[config.mk]
export PLATFORM = asap7
export DESIGN_NAME = bira_alloc
export DESIGN_NICKNAME = d
export VERILOG_FILES = /design/src/rtl/bira_alloc.sv
export SDC_FILE = /design/constraint.sdc
export NUM_CORES = 1
export LEC_CHECK = 0
export ABC_AREA = 1
export ABC_CLOCK_PERIOD_IN_PS = 730
export BUFFER_PORTS_ARGS = -buffer_cell BUFx4_ASAP7_75t_R
export CORE_ASPECT_RATIO = 0.8
export CORE_MARGIN = 1.5
export CORE_UTILIZATION = 36
export CORNER = BC
export CTS_CLUSTER_DIAMETER = 10
export DETAILED_ROUTE_END_ITERATION = 10
export PLACE_DENSITY_LB_ADDON = 0.3
export SETUP_SLACK_MARGIN = 2.0
export SKIP_LAST_GASP = 1
export SYNTH_ARGS = -nofsm -noshare
export SYNTH_HDL_FRONTEND = slang
export SYNTH_SLANG_ARGS = --single-unit
[constraint.sdc]
# times in ps, capacitances in fF
create_clock -name clk -period 730 [get_ports clk]
set_input_delay 146 -clock clk [delete_from_list [all_inputs] [get_ports clk]]
set_output_delay 146 -clock clk [all_outputs]
set_load 0.5 [all_outputs]
[src/rtl/bira_alloc.sv]
// Built-in redundancy allocator: collects BIST faults into a table, then assigns shared spare rows/cols.
// Optional on-the-fly must-repair during collection is enabled by defining BIRA_MUST_REPAIR_EN.
module bira_alloc #(
  parameter int SPARE_ROWS  = 2,
  parameter int SPARE_COLS  = 2,
  parameter int TABLE_DEPTH = 8
) (
  input  logic                    clk,
  input  logic                    rst,
  input  logic                    test,
  input  logic                    test_end,
  input  logic                    fault_detect,
  input  logic [1:0]              fault_bank,
  input  logic [9:0]              fault_row,
  input  logic [9:0]              fault_col,
  input  logic [7:0]              fault_col_flag,
  output logic                    repair_end,
  output logic                    repair_fail,
  output logic [SPARE_ROWS-1:0]   srow_valid,
  output logic [12*SPARE_ROWS-1:0] srow_addr,
  output logic [SPARE_COLS-1:0]   scol_valid,
  output logic [12*SPARE_COLS-1:0] scol_addr
);

  localparam int IDX_W = (TABLE_DEPTH > 1) ? $clog2(TABLE_DEPTH) : 1;
  localparam int SR_W  = (SPARE_ROWS  > 1) ? $clog2(SPARE_ROWS)  : 1;
  localparam int SC_W  = (SPARE_COLS  > 1) ? $clog2(SPARE_COLS)  : 1;

  typedef enum logic [2:0] {IDLE, COLLECT, DRAIN, FINAL, DONE} state_t;

  state_t             state, state_next;
  logic               drain_cnt;
  logic [IDX_W-1:0]   scan_idx;

  logic [TABLE_DEPTH-1:0] tbl_valid;
  logic [1:0]         tbl_bank [TABLE_DEPTH];
  logic [9:0]         tbl_row  [TABLE_DEPTH];
  logic [9:0]         tbl_col  [TABLE_DEPTH];

  // Per-bit fail positions carry no weight in word-granular allocation.
  logic unused_col_flag;
  assign unused_col_flag = ^fault_col_flag;

  // Lookup results for the incoming fault and for the entry under the FINAL scan pointer.
  logic               f_hit, f_dup, e_hit, tbl_full, has_free_row, has_free_col;
  logic [IDX_W-1:0]   free_idx;
  logic [SR_W-1:0]    free_row_idx;
  logic [SC_W-1:0]    free_col_idx;
  logic [1:0]         sel_bank;
  logic [9:0]         sel_row, sel_col;

  // NOTE: every always_comb output gets a default first so no path can infer a latch.
  always_comb begin
    f_hit        = 1'b0;
    e_hit        = 1'b0;
    f_dup        = 1'b0;
    sel_bank     = tbl_bank[scan_idx];
    sel_row      = tbl_row[scan_idx];
    sel_col      = tbl_col[scan_idx];
    free_idx     = '0;
    free_row_idx = '0;
    free_col_idx = '0;
    for (int i = 0; i < SPARE_ROWS; i++) begin
      if (srow_valid[i]) begin
        if (srow_addr[12*i +: 12] == {fault_bank, fault_row}) f_hit = 1'b1;
        if (srow_addr[12*i +: 12] == {sel_bank, sel_row})     e_hit = 1'b1;
      end
    end
    for (int i = 0; i < SPARE_COLS; i++) begin
      if (scol_valid[i]) begin
        if (scol_addr[12*i +: 12] == {fault_bank, fault_col}) f_hit = 1'b1;
        if (scol_addr[12*i +: 12] == {sel_bank, sel_col})     e_hit = 1'b1;
      end
    end
    for (int i = 0; i < TABLE_DEPTH; i++) begin
      if (tbl_valid[i] && tbl_bank[i] == fault_bank && tbl_row[i] == fault_row &&
          tbl_col[i] == fault_col)
        f_dup = 1'b1;
    end
    // Descending scans so the lowest free index wins.
    for (int i = TABLE_DEPTH-1; i >= 0; i--) if (!tbl_valid[i]) free_idx = IDX_W'(i);
    for (int i = SPARE_ROWS-1; i >= 0; i--) if (!srow_valid[i]) free_row_idx = SR_W'(i);
    for (int i = SPARE_COLS-1; i >= 0; i--) if (!scol_valid[i]) free_col_idx = SC_W'(i);
    tbl_full     = &tbl_valid;
    has_free_row = ~&srow_valid;
    has_free_col = ~&scol_valid;
  end

`ifdef BIRA_MUST_REPAIR_EN
  // Faults sharing the new fault's line (including itself) versus spares left on the other axis.
  int row_cnt, col_cnt, free_rows, free_cols;
  always_comb begin
    row_cnt   = 1;
    col_cnt   = 1;
    free_rows = 0;
    free_cols = 0;
    for (int i = 0; i < TABLE_DEPTH; i++) begin
      if (tbl_valid[i] && tbl_bank[i] == fault_bank && tbl_row[i] == fault_row) row_cnt++;
      if (tbl_valid[i] && tbl_bank[i] == fault_bank && tbl_col[i] == fault_col) col_cnt++;
    end
    for (int i = 0; i < SPARE_ROWS; i++) if (!srow_valid[i]) free_rows++;
    for (int i = 0; i < SPARE_COLS; i++) if (!scol_valid[i]) free_cols++;
  end
`endif

  logic       start, store, alloc_row, alloc_col, set_fail;
  logic [1:0] alloc_bank;
  logic [9:0] alloc_row_a, alloc_col_a;

  always_comb begin
    state_next  = state;
    start       = 1'b0;
    store       = 1'b0;
    alloc_row   = 1'b0;
    alloc_col   = 1'b0;
    set_fail    = 1'b0;
    alloc_bank  = fault_bank;
    alloc_row_a = fault_row;
    alloc_col_a = fault_col;
    case (state)
      IDLE: if (test) begin
        state_next = COLLECT;
        start      = 1'b1;
      end
      COLLECT, DRAIN: begin
        if (fault_detect && !f_hit && !f_dup) begin
`ifdef BIRA_MUST_REPAIR_EN
          if (row_cnt > free_cols) begin
            if (has_free_row) alloc_row = 1'b1;
            else              set_fail  = 1'b1;
          end else if (col_cnt > free_rows) begin
            if (has_free_col) alloc_col = 1'b1;
            else              set_fail  = 1'b1;
          end else if (tbl_full) set_fail = 1'b1;
          else                   store    = 1'b1;
`else
          if (tbl_full) set_fail = 1'b1;
          else          store    = 1'b1;
`endif
        end
        if (state == COLLECT) begin
          if (test_end) state_next = DRAIN;
        end else if (drain_cnt) begin
          state_next = FINAL;
        end
        if (set_fail) state_next = DONE;
      end
      FINAL: begin
        alloc_bank  = sel_bank;
        alloc_row_a = sel_row;
        alloc_col_a = sel_col;
        if (tbl_valid[scan_idx] && !e_hit) begin
          if (has_free_row)      alloc_row = 1'b1;
          else if (has_free_col) alloc_col = 1'b1;
          else                   set_fail  = 1'b1;
        end
        if (set_fail || scan_idx == IDX_W'(TABLE_DEPTH-1)) state_next = DONE;
      end
      DONE: if (!test) state_next = IDLE;
      default: state_next = IDLE;
    endcase
  end

  // NOTE: sequential state uses non-blocking assignments so every flop samples pre-edge values.
  always_ff @(posedge clk) begin
    if (rst) begin
      state     <= IDLE;
      drain_cnt <= 1'b0;
      scan_idx  <= '0;
    end else begin
      state     <= state_next;
      drain_cnt <= (state == DRAIN);
      scan_idx  <= (state == FINAL) ? scan_idx + IDX_W'(1) : '0;
    end
  end

  // NOTE: only table valid bits are reset; entry payload is don't-care while invalid.
  always_ff @(posedge clk) begin
    if (rst) begin
      tbl_valid   <= '0;
      srow_valid  <= '0;
      srow_addr   <= '0;
      scol_valid  <= '0;
      scol_addr   <= '0;
      repair_fail <= 1'b0;
    end else begin
      if (start) begin
        tbl_valid   <= '0;
        srow_valid  <= '0;
        srow_addr   <= '0;
        scol_valid  <= '0;
        scol_addr   <= '0;
        repair_fail <= 1'b0;
      end
      if (store) begin
        tbl_valid[free_idx] <= 1'b1;
        tbl_bank[free_idx]  <= fault_bank;
        tbl_row[free_idx]   <= fault_row;
        tbl_col[free_idx]   <= fault_col;
      end
      if (alloc_row) begin
        srow_valid[free_row_idx]          <= 1'b1;
        srow_addr[12*free_row_idx +: 12]  <= {alloc_bank, alloc_row_a};
      end
      if (alloc_col) begin
        scol_valid[free_col_idx]          <= 1'b1;
        scol_addr[12*free_col_idx +: 12]  <= {alloc_bank, alloc_col_a};
      end
      // A new spare retires every entry on its line in the same cycle.
      for (int i = 0; i < TABLE_DEPTH; i++) begin
        if ((alloc_row && tbl_bank[i] == alloc_bank && tbl_row[i] == alloc_row_a) ||
            (alloc_col && tbl_bank[i] == alloc_bank && tbl_col[i] == alloc_col_a))
          tbl_valid[i] <= 1'b0;
      end
      if (set_fail) repair_fail <= 1'b1;
    end
  end

  assign repair_end = (state == DONE);

endmodule

[asap7_excerpts/config.mk]
# Some lines of asap7/config.mk
# The design's config.mk overrides what is set with ?=.
export DONT_USE_CELLS          = *x1p*_ASAP7* *xp*_ASAP7*
export DONT_USE_CELLS          += SDF* ICG*
export IO_PLACER_H             ?= M4
export IO_PLACER_V             ?= M5
export MIN_ROUTING_LAYER       ?= M2
export MIN_CLK_ROUTING_LAYER   ?= M4
export MAX_ROUTING_LAYER       ?= M7
[asap7_excerpts/tech.lef]
# Some lines of asap7/lef/asap7_tech_1x_201209.lef
LAYER M1
  TYPE ROUTING ;
  DIRECTION VERTICAL ;
  PITCH 0.036 ;
  WIDTH 0.018 ;
END M1
LAYER M2
  TYPE ROUTING ;
  DIRECTION HORIZONTAL ;
  WIDTH 0.018 ;
  PITCH 0.045 0.036 ;
END M2
LAYER M3
  TYPE ROUTING ;
  DIRECTION VERTICAL ;
  PITCH 0.036 ;
  WIDTH 0.018 ;
END M3
LAYER M4
  TYPE ROUTING ;
  DIRECTION HORIZONTAL ;
  PITCH 0.048 ;
  WIDTH 0.024 ;
END M4
LAYER M5
  TYPE ROUTING ;
  DIRECTION VERTICAL ;
  PITCH 0.048 ;
  WIDTH 0.024 ;
END M5
LAYER M6
  TYPE ROUTING ;
  DIRECTION HORIZONTAL ;
  PITCH 0.064 ;
  WIDTH 0.032 ;
END M6
LAYER M7
  TYPE ROUTING ;
  DIRECTION VERTICAL ;
  PITCH 0.064 ;
  WIDTH 0.032 ;
  TYPE ROUTING ;
  DIRECTION VERTICAL ;
END M7
# Some lines of asap7/lef/asap7sc7p5t_28_R_1x_220121a.lef
SITE asap7sc7p5t
  CLASS CORE ;
  SIZE 0.054 BY 0.270 ;
END asap7sc7p5t
[asap7_excerpts/setRC.tcl]
# Some lines of asap7/setRC.tcl
# kohm/um and fF/um, for estimates until the routed wires are extracted.
set_layer_rc -layer M2 -resistance 4.62311E-02 -capacitance 1.84542E-01
set_layer_rc -layer M3 -resistance 3.63251E-02 -capacitance 1.53955E-01
set_layer_rc -layer M4 -resistance 2.03083E-02 -capacitance 1.89434E-01
set_layer_rc -layer M5 -resistance 1.93005E-02 -capacitance 1.71593E-01
set_layer_rc -layer M6 -resistance 1.18619E-02 -capacitance 1.76146E-01
set_layer_rc -layer M7 -resistance 1.25311E-02 -capacitance 1.47030E-01
set_wire_rc -signal -resistance 3.23151E-02 -capacitance 1.73323E-01
set_wire_rc -clock -resistance 5.13971E-02 -capacitance 1.44549E-01
[asap7_excerpts/cells.lib]
/* Excerpt of the cell library that the flow read, with its values unchanged. Cells: for some kinds
   of gate, the type with the most total area after synthesis. Some cells of the worst setup path
   after synthesis are included. Delay tables are given for some arcs of that path, cut to the rows
   and columns near its slews and loads. Where several tables fit an arc's edges, the slowest sets
   its delay; tables that set no delay on this path are left out. Further tables are examples, with
   their first few index points only. Units and nominal conditions, the same in each file, are given
   once. Everything else is left out. */
/* asap7/lib/NLDM/asap7sc7p5t_AO_RVT_FF_nldm_211120.lib.gz */
library (asap7sc7p5t_AO_RVT_FF_nldm_211120) {
  delay_model : table_lookup;
  capacitive_load_unit (1,ff);
  leakage_power_unit : "1pW";
  time_unit : "1ps";
  voltage_unit : "1V";
  input_threshold_pct_fall : 50;
  input_threshold_pct_rise : 50;
  nom_temperature : 0;
  nom_voltage : 0.77;
  output_threshold_pct_fall : 50;
  output_threshold_pct_rise : 50;
  slew_lower_threshold_pct_fall : 10;
  slew_lower_threshold_pct_rise : 10;
  slew_upper_threshold_pct_fall : 90;
  slew_upper_threshold_pct_rise : 90;
  operating_conditions (PVT_0P77V_0C) {
    process : 1;
    temperature : 0;
    voltage : 0.77;
  }
  lu_table_template (delay_template_7x7_x1) {
    variable_1 : input_net_transition;
    variable_2 : total_output_net_capacitance;
  }
  cell (AOI211x1_ASAP7_75t_R) {
    area : 0.17496;
    pin (Y) {
      direction : output;
      function : "(!A1 * !B * !C) + (!A2 * !B * !C)";
      timing () {
        related_pin : "B";
        timing_sense : negative_unate;
        timing_type : combinational;
        when : "(!A1 * A2 * !C)";
        cell_rise (delay_template_7x7_x1) {
          index_1 ("10, 20");
          index_2 ("0.72, 1.44, 2.88");
          values ( \
            "10.4852, 13.2972, 18.8207", \
            "12.3582, 15.5187, 21.1629" \
          );
        }
      }
    }
    pin (A1) {
      direction : input;
      capacitance : 0.91577;
    }
    pin (A2) {
      direction : input;
      capacitance : 0.997;
    }
    pin (B) {
      direction : input;
      capacitance : 0.975073;
    }
    pin (C) {
      direction : input;
      capacitance : 1.05968;
    }
  }
  cell (AOI21x1_ASAP7_75t_R) {
    area : 0.11664;
    leakage_power () {
      value : 80.7926;
    }
    pin (Y) {
      direction : output;
      function : "(!A1 * !B) + (!A2 * !B)";
    }
    pin (A1) {
      direction : input;
      capacitance : 1.23979;
    }
    pin (A2) {
      direction : input;
      capacitance : 1.08977;
    }
    pin (B) {
      direction : input;
      capacitance : 1.24162;
    }
  }
}
/* asap7/lib/NLDM/asap7sc7p5t_INVBUF_RVT_FF_nldm_220122.lib.gz */
library (asap7sc7p5t_INVBUF_RVT_FF_nldm_211120) {
  lu_table_template (delay_template_7x7_x1) {
    variable_1 : input_net_transition;
    variable_2 : total_output_net_capacitance;
  }
  cell (BUFx3_ASAP7_75t_R) {
    area : 0.08748;
    pin (Y) {
      direction : output;
      function : "A";
      timing () {
        related_pin : "A";
        timing_sense : positive_unate;
        timing_type : combinational;
        cell_rise (delay_template_7x7_x1) {
          index_1 ("5, 10, 20");
          index_2 ("5.76, 11.52");
          values ( \
            "16.1685, 21.4832", \
            "17.6644, 22.9715", \
            "20.3944, 25.6585" \
          );
        }
      }
    }
    pin (A) {
      direction : input;
      capacitance : 0.693513;
    }
  }
}
/* asap7/lib/NLDM/asap7sc7p5t_OA_RVT_FF_nldm_211120.lib.gz */
library (asap7sc7p5t_OA_RVT_FF_nldm_211120) {
  lu_table_template (delay_template_7x7_x1) {
    variable_1 : input_net_transition;
    variable_2 : total_output_net_capacitance;
  }
  cell (OA21x2_ASAP7_75t_R) {
    area : 0.10206;
    pin (Y) {
      direction : output;
      function : "(A1 * B) + (A2 * B)";
      timing () {
        related_pin : "A2";
        timing_sense : positive_unate;
        timing_type : combinational;
        cell_rise (delay_template_7x7_x1) {
          index_1 ("20, 40");
          index_2 ("1.44, 2.88, 5.76");
          values ( \
            "19.3188, 21.8512, 26.2193", \
            "23.0486, 25.6471, 30.0836" \
          );
        }
      }
    }
    pin (A1) {
      direction : input;
      capacitance : 0.618357;
    }
    pin (A2) {
      direction : input;
      capacitance : 0.64849;
    }
    pin (B) {
      direction : input;
      capacitance : 0.636321;
    }
  }
}
/* asap7/lib/NLDM/asap7sc7p5t_SIMPLE_RVT_FF_nldm_211120.lib.gz */
library (asap7sc7p5t_SIMPLE_RVT_FF_nldm_250407) {
  lu_table_template (delay_template_7x7) {
    variable_1 : input_net_transition;
    variable_2 : total_output_net_capacitance;
  }
  cell (NAND2x1_ASAP7_75t_R) {
    area : 0.08748;
    cell_leakage_power : 73.0228;
    leakage_power () {
      value : 73.0228;
    }
    pin (Y) {
      direction : output;
      function : "(!A) + (!B)";
      timing () {
        related_pin : "A";
        timing_sense : negative_unate;
        timing_type : combinational;
        cell_rise (delay_template_7x7) {
          index_1 ("5, 10, 20");
          index_2 ("0.72, 1.44");
          values ( \
            "7.75494, 9.7572", \
            "9.39398, 11.4082", \
            "12.2943, 14.6909" \
          );
        }
      }
    }
    pin (A) {
      direction : input;
      capacitance : 1.07898;
    }
    pin (B) {
      direction : input;
      capacitance : 1.08055;
    }
  }
  cell (NAND3x2_ASAP7_75t_R) {
    area : 0.2916;
    pin (Y) {
      direction : output;
      function : "(!A) + (!B) + (!C)";
      timing () {
        related_pin : "A";
        timing_sense : negative_unate;
        timing_type : combinational;
        cell_rise (delay_template_7x7) {
          index_1 ("10, 20");
          index_2 ("2.88, 5.76");
          values ( \
            "11.1313, 15.2641", \
            "14.1875, 18.5609" \
          );
        }
      }
    }
    pin (A) {
      direction : input;
      capacitance : 2.8911;
    }
    pin (B) {
      direction : input;
      capacitance : 2.82094;
    }
    pin (C) {
      direction : input;
      capacitance : 2.6173;
    }
  }
  cell (NOR2x1_ASAP7_75t_R) {
    area : 0.08748;
    cell_leakage_power : 45.8729;
    leakage_power () {
      value : 45.8729;
    }
    pin (Y) {
      direction : output;
      function : "(!A * !B)";
      timing () {
        related_pin : "A";
        timing_sense : negative_unate;
        timing_type : combinational;
        cell_fall (delay_template_7x7) {
          index_1 ("10, 20, 40");
          index_2 ("1.44, 2.88, 5.76");
          values ( \
            "10.2766, 13.7406, 20.5226", \
            "13.0528, 16.8839, 23.7075", \
            "16.8677, 21.8466, 29.9675" \
          );
        }
      }
    }
    pin (A) {
      direction : input;
      capacitance : 1.08944;
    }
    pin (B) {
      direction : input;
      capacitance : 1.10419;
    }
  }
  cell (XOR2x2_ASAP7_75t_R) {
    area : 0.16038;
    cell_leakage_power : 157.72;
    leakage_power () {
      value : 157.72;
    }
    pin (Y) {
      direction : output;
      function : "(A * !B) + (!A * B)";
    }
    pin (A) {
      direction : input;
      capacitance : 0.995826;
    }
    pin (B) {
      direction : input;
      capacitance : 1.08174;
    }
  }
}
/* asap7/lib/NLDM/asap7sc7p5t_SEQ_RVT_FF_nldm_220123.lib */
library (asap7sc7p5t_SEQ_RVT_FF_nldm_220123) {
  power_lut_template (passive_power_template_7x1) {
    variable_1 : input_transition_time;
  }
  cell (DFFHQNx1_ASAP7_75t_R) {
    area : 0.2916;
    leakage_power () {
      value : 150.698;
    }
    pin (QN) {
      direction : output;
      function : "IQN";
    }
    pin (CLK) {
      direction : input;
      capacitance : 0.52201;
      internal_power () {
        when : "(!D * !QN)";
        fall_power (passive_power_template_7x1) {
          index_1 ("5, 10, 20");
          values ( \
            "0.729938, 0.724046, 0.718802" \
          );
        }
      }
    }
    pin (D) {
      direction : input;
      capacitance : 0.62135;
    }
    ff (IQN,IQNN) {
      clocked_on : "CLK";
      next_state : "!D";
    }
  }
}
The excerpt's cells in the synthesized netlist
{ "synth_cells_by_type": {"columns": ["cell_type", "n", "area_um2"], "rows": [
  ["DFFHQNx1", 244, 71.150],
  ["NOR2x1", 562, 49.164],
  ["XOR2x2", 194, 31.114],
  ["NAND2x1", 339, 29.656],
  ["AOI21x1", 223, 26.011],
  ["BUFx3", 55, 4.811],
  ["OA21x2", 24, 2.449],
  ["AOI211x1", 9, 1.575],
  ["NAND3x2", 1, 0.292],
  ["other types (32)", 1414, 140.143],
  ["all cells", 3065, 356.364]
]} }

Cell delays on the worst setup path before layout
No wires, ideal clock.
{ "synth_path_start": {"kind": "input to register", "port_arrival_ps": 146.0} }
{ "synth_arcs": {"columns": ["cell_type", "arc", "edge_in_out", "input_transition_ps", "load_cap_fF", "cell_delay_ps"], "rows": [
  ["BUFx3", "A to Y", "rise to rise", 0.0, 8.47, 17.2],
  ["BUFx4f", "A to Y", "rise to rise", 19.9, 11.49, 22.9],
  ["NOR2x1", "B to Y", "rise to fall", 20.4, 0.98, 9.8],
  ["AOI211x1", "B to Y", "fall to rise", 14.8, 1.08, 12.9],
  ["NAND2x1", "A to Y", "rise to fall", 18.2, 1.10, 8.4],
  ["NOR2x1", "B to Y", "fall to rise", 9.4, 1.38, 9.1],
  ["NAND3x1", "B to Y", "rise to fall", 12.2, 1.05, 8.4],
  ["NAND2x1", "A to Y", "fall to rise", 10.9, 1.05, 10.6],
  ["NOR2x1", "A to Y", "rise to fall", 12.3, 3.64, 16.3],
  ["NAND2x2", "B to Y", "fall to rise", 22.8, 3.66, 14.8],
  ["NOR2x2", "B to Y", "rise to fall", 17.7, 5.53, 14.7],
  ["NAND3x2", "A to Y", "fall to rise", 19.2, 3.33, 14.6],
  ["NOR2x2", "B to Y", "rise to fall", 23.6, 15.04, 27.9],
  ["NAND2x2", "B to Y", "fall to rise", 42.1, 8.24, 27.4],
  ["BUFx2", "A to Y", "rise to rise", 40.7, 6.36, 28.2],
  ["OA21x2", "A2 to Y", "rise to rise", 22.4, 0.62, 18.3]
]} }
{ "synth_path_end": {"arrival_ps": 407.5, "t_required_ps": 714.9, "path_slack_ps": 307.4} }

==> run_results.csv <==
group,metric,value,unit
outcome,status,"finished, final reports clean",
worst_hold_path,holdPathStages,4,
place,dpl_cell_area,355.1,um2
cells_and_area,fillers,5003,
clocking,clk_path_buf_depth,3,
power_and_ir_drop,peakVddDrop,2.278,mV
worst_setup_path,rr_worst_depth,16,
logic_synthesis,synth_area_leaders,"DFFHQNx1, NOR2x1, XOR2x2",
cells_and_area,final_area,362.2,um2
cells_and_area,final_common_cell,"NOR2x1",
place,gp_congestion,0.6449,
worst_setup_path,r2r-start,"scan_idx[2]",
sta,whs,55.86,ps
logic_synthesis,synth_nets,3100,
routing,first_iter_violations,479,
clocking,tritoncts,"done",
worst_setup_path,cp.arrival,633,ps
clocking,clockRootBuffer,"BUFx8",
worst_setup_path,worstSetupStartpointType,"flop",
sta,setup_tns,0,ps
routing,drc,0,
floorplan,dieArea,0.001189,mm2
sta,tightest_slew,300.9,ps
power_and_ir_drop,p_leak,236.8,nW
floorplan,core-area,977.6,um2
logic_synthesis,syn_area,356.4,um2
routing,viasPerCell,8.538,
worst_hold_path,hp-start,"drain_cnt",
worst_setup_path,crit_fanout,49,
cells_and_area,nNetsFinal,3036,
cells_and_area,area_growth,1.641,%
worst_hold_path,worstHoldEndpoint,"state[0]",
sta,final.period_utilization,78.18,%
sta,rsz0062_at_grt,"false",
global_routing,grt_pass1_wl,16460,um
worst_hold_path,min_path_type,"flop to flop",
sta,relSlewSlack,5.955,%
clocking,h-tree-depth,1,
floorplan,ioPinCount,89,
routing,drt_wl_total,12150,um
cells_and_area,fin_util,37.05,%
clocking,cts_resized,0,
floorplan,chipHeight,31.14,um
worst_setup_path,cp-end-kind,"flop",
place,portBuffers,80,
floorplan,start_util,36.45,%
floorplan,die_w,38.18,um
clocking,clock-sinks,244,
routing,wire_per_inst,3.718,um
logic_synthesis,synth_cell_types,41,
logic_synthesis,synth_top_cell_by_area,"DFFHQNx1",
sta,max_freq,1752,MHz
global_routing,grt_max_degree,81,
power_and_ir_drop,finalPower,2.277,mW
sta,skew,8.453,ps
power_and_ir_drop,p_per_area,6287,mW/mm2
logic_synthesis,postSynthAreaPerCell,0.1163,um2
logic_synthesis,synth_top_cell_area_share,19.97,%
worst_setup_path,r2r-end,"srow_addr[17]",
place,dp_hpwl,9350,um
cells_and_area,drive_gt1_share,17.37,%
clocking,clkTransAtPathRegs,17,ps
logic_synthesis,yosys_warnings,1,
cells_and_area,n_antenna_cell,0,
run,maxCapViolCount,0,
sta,hold_viol,0,
routing,antenna_left,0,
worst_setup_path,rrSetupSlack,159,ps
cells_and_area,most-common-layout-cells,"NOR2x1, INVx1, NAND2x1",
logic_synthesis,synth-seq-area-share,19.97,%
logic_synthesis,syn_inst,3065,
sta,drv_slew,0,
clocking,cts_buffers,16,
logic_synthesis,ys_seq_elements,244,
global_routing,track_usage,11.91,%
clocking,postCtsSetupBuffers,0,
global_routing,grt-ovfl-total,0,
global_routing,grt_pass1_vias,22660,
worst_setup_path,cp.required,792,ps
routing,firstDrtPassIters,4,
floorplan,rows,103,
routing,vias,27910,
worst_setup_path,critical_path_class,"flop to flop",
sta,setup_viol,0,
clocking,cts.hold.buffers_added,0,
sta,min_period,570.7,ps
clocking,clock_latency,71,ps
## flip-flops by register name, summed over array words and instances (netlist names), 2 cells and up
name        cells
scol_addr      24
tbl_bank       16
tbl_valid       8
tbl_row        80
scan_idx        3
tbl_col        80
scol_valid      2
srow_addr      24
state           3
srow_valid      2
## synthesized netlist by cell type (all sizes together)
cell type / count
AND4: 8
DFFHQN: 244
AO21: 218
AO32: 1
XOR2: 200
NOR2: 575
OR4: 19
AND2: 72
OA211: 2
OA21: 24
AOI22: 54
AOI21: 223
OAI21: 204
NAND2: 352
AO22: 38
OAI22: 67
BUF: 195
OR3: 11
OR2: 7
AO221: 1
AOI211: 9
NOR3: 26
XNOR2: 28
OA31: 1
INV: 366
AND3: 19
NAND3: 101
## how the worst max path moves through the flow
stage / depth (start not counted) / start / end
5_1_grt: 16 / scan_idx[2] / srow_addr[17]
2_1_floorplan: 16 / fault_row[4] / tbl_col[0][2]
3_5_place_dp: 16 / fault_col[8] / tbl_row[3][2]
4_1_cts: 16 / scan_idx[1] / srow_addr[15]
3_3_place_gp: 16 / fault_col[8] / tbl_row[1][9]
6_report: 16 / scan_idx[2] / srow_addr[17]
## logic make-up (layout without fill, tap and decap cells)
| kind of cell | count (synthesis) | count (layout) | synth area share, % |
|---|---|---|---|
| AND/OR/NAND/NOR | 1190 | 1190 | 32.42 |
| AO/OA/AOI/OAI | 842 | 842 | 27.01 |
| buffers and inverters | 561 | 507 | 10.32 |
| flip-flops | 244 | 244 | 19.97 |
| XOR/XNOR | 228 | 228 | 10.29 |
## report_power, final
part           switching [mW]  leakage [nW]  total [mW]  internal [mW]
clock                   0.220          6.77       0.473          0.253
combinational           0.677           190        1.13          0.450
sequential             0.0808          40.1       0.677          0.596
total                   0.978           237        2.28           1.30
## layer usage
metal / wire (um) / vias up / GRT usage [%]
M7: 0 / - / 0
M6: 6 / 0 / 0
M3: 4970 / 2228 / 20.32
M4: 2158 / 146 / 6.900
M5: 153 / 10 / 1.002
M1: - / 9731 / -
M2: 4864 / 15800 / 30.38
## through the flow
step | cells | setup slack [ps]
5_1_grt | 3269 | 147.0
4_1_cts | 3269 | 206.8
3_5_place_dp | 3241 | 131.9
6_report | 3269 | 159.3
2_1_floorplan | 3065 | 307.4
3_3_place_gp | 3241 | 131.7
## area by class of cell
cell class / count / area, um2 / area share (%)
clock buffers: 23 / 6.430 / 1.775
clock inverters: 5 / 0.6998 / 0.1932
inverters: 366 / 16.52 / 4.561
multi-input cells: 2260 / 248.4 / 68.59
flip-flops and latches: 244 / 71.21 / 19.66
well taps: 258 / 7.523 / 2.077
repair buffers: 113 / 11.40 / 3.148
## worst max-delay path, stage by stage (launching register included)
cell	delay [ps]
DFFHQNx2	42
BUFx6f	27
INVx3	63
AOI21x1	73
INVx1	22
NAND2x1	19
OAI21x1	10
NOR2x1	10
NAND2x1	9
NOR2x1	9
NAND2x1	10
NAND2x1	17
NOR3x2	24
NAND2x2	34
NOR2x1	61
NAND2x1	27
AOI21x1	9
No activity file was read; power rests on OpenSTA's default activity.
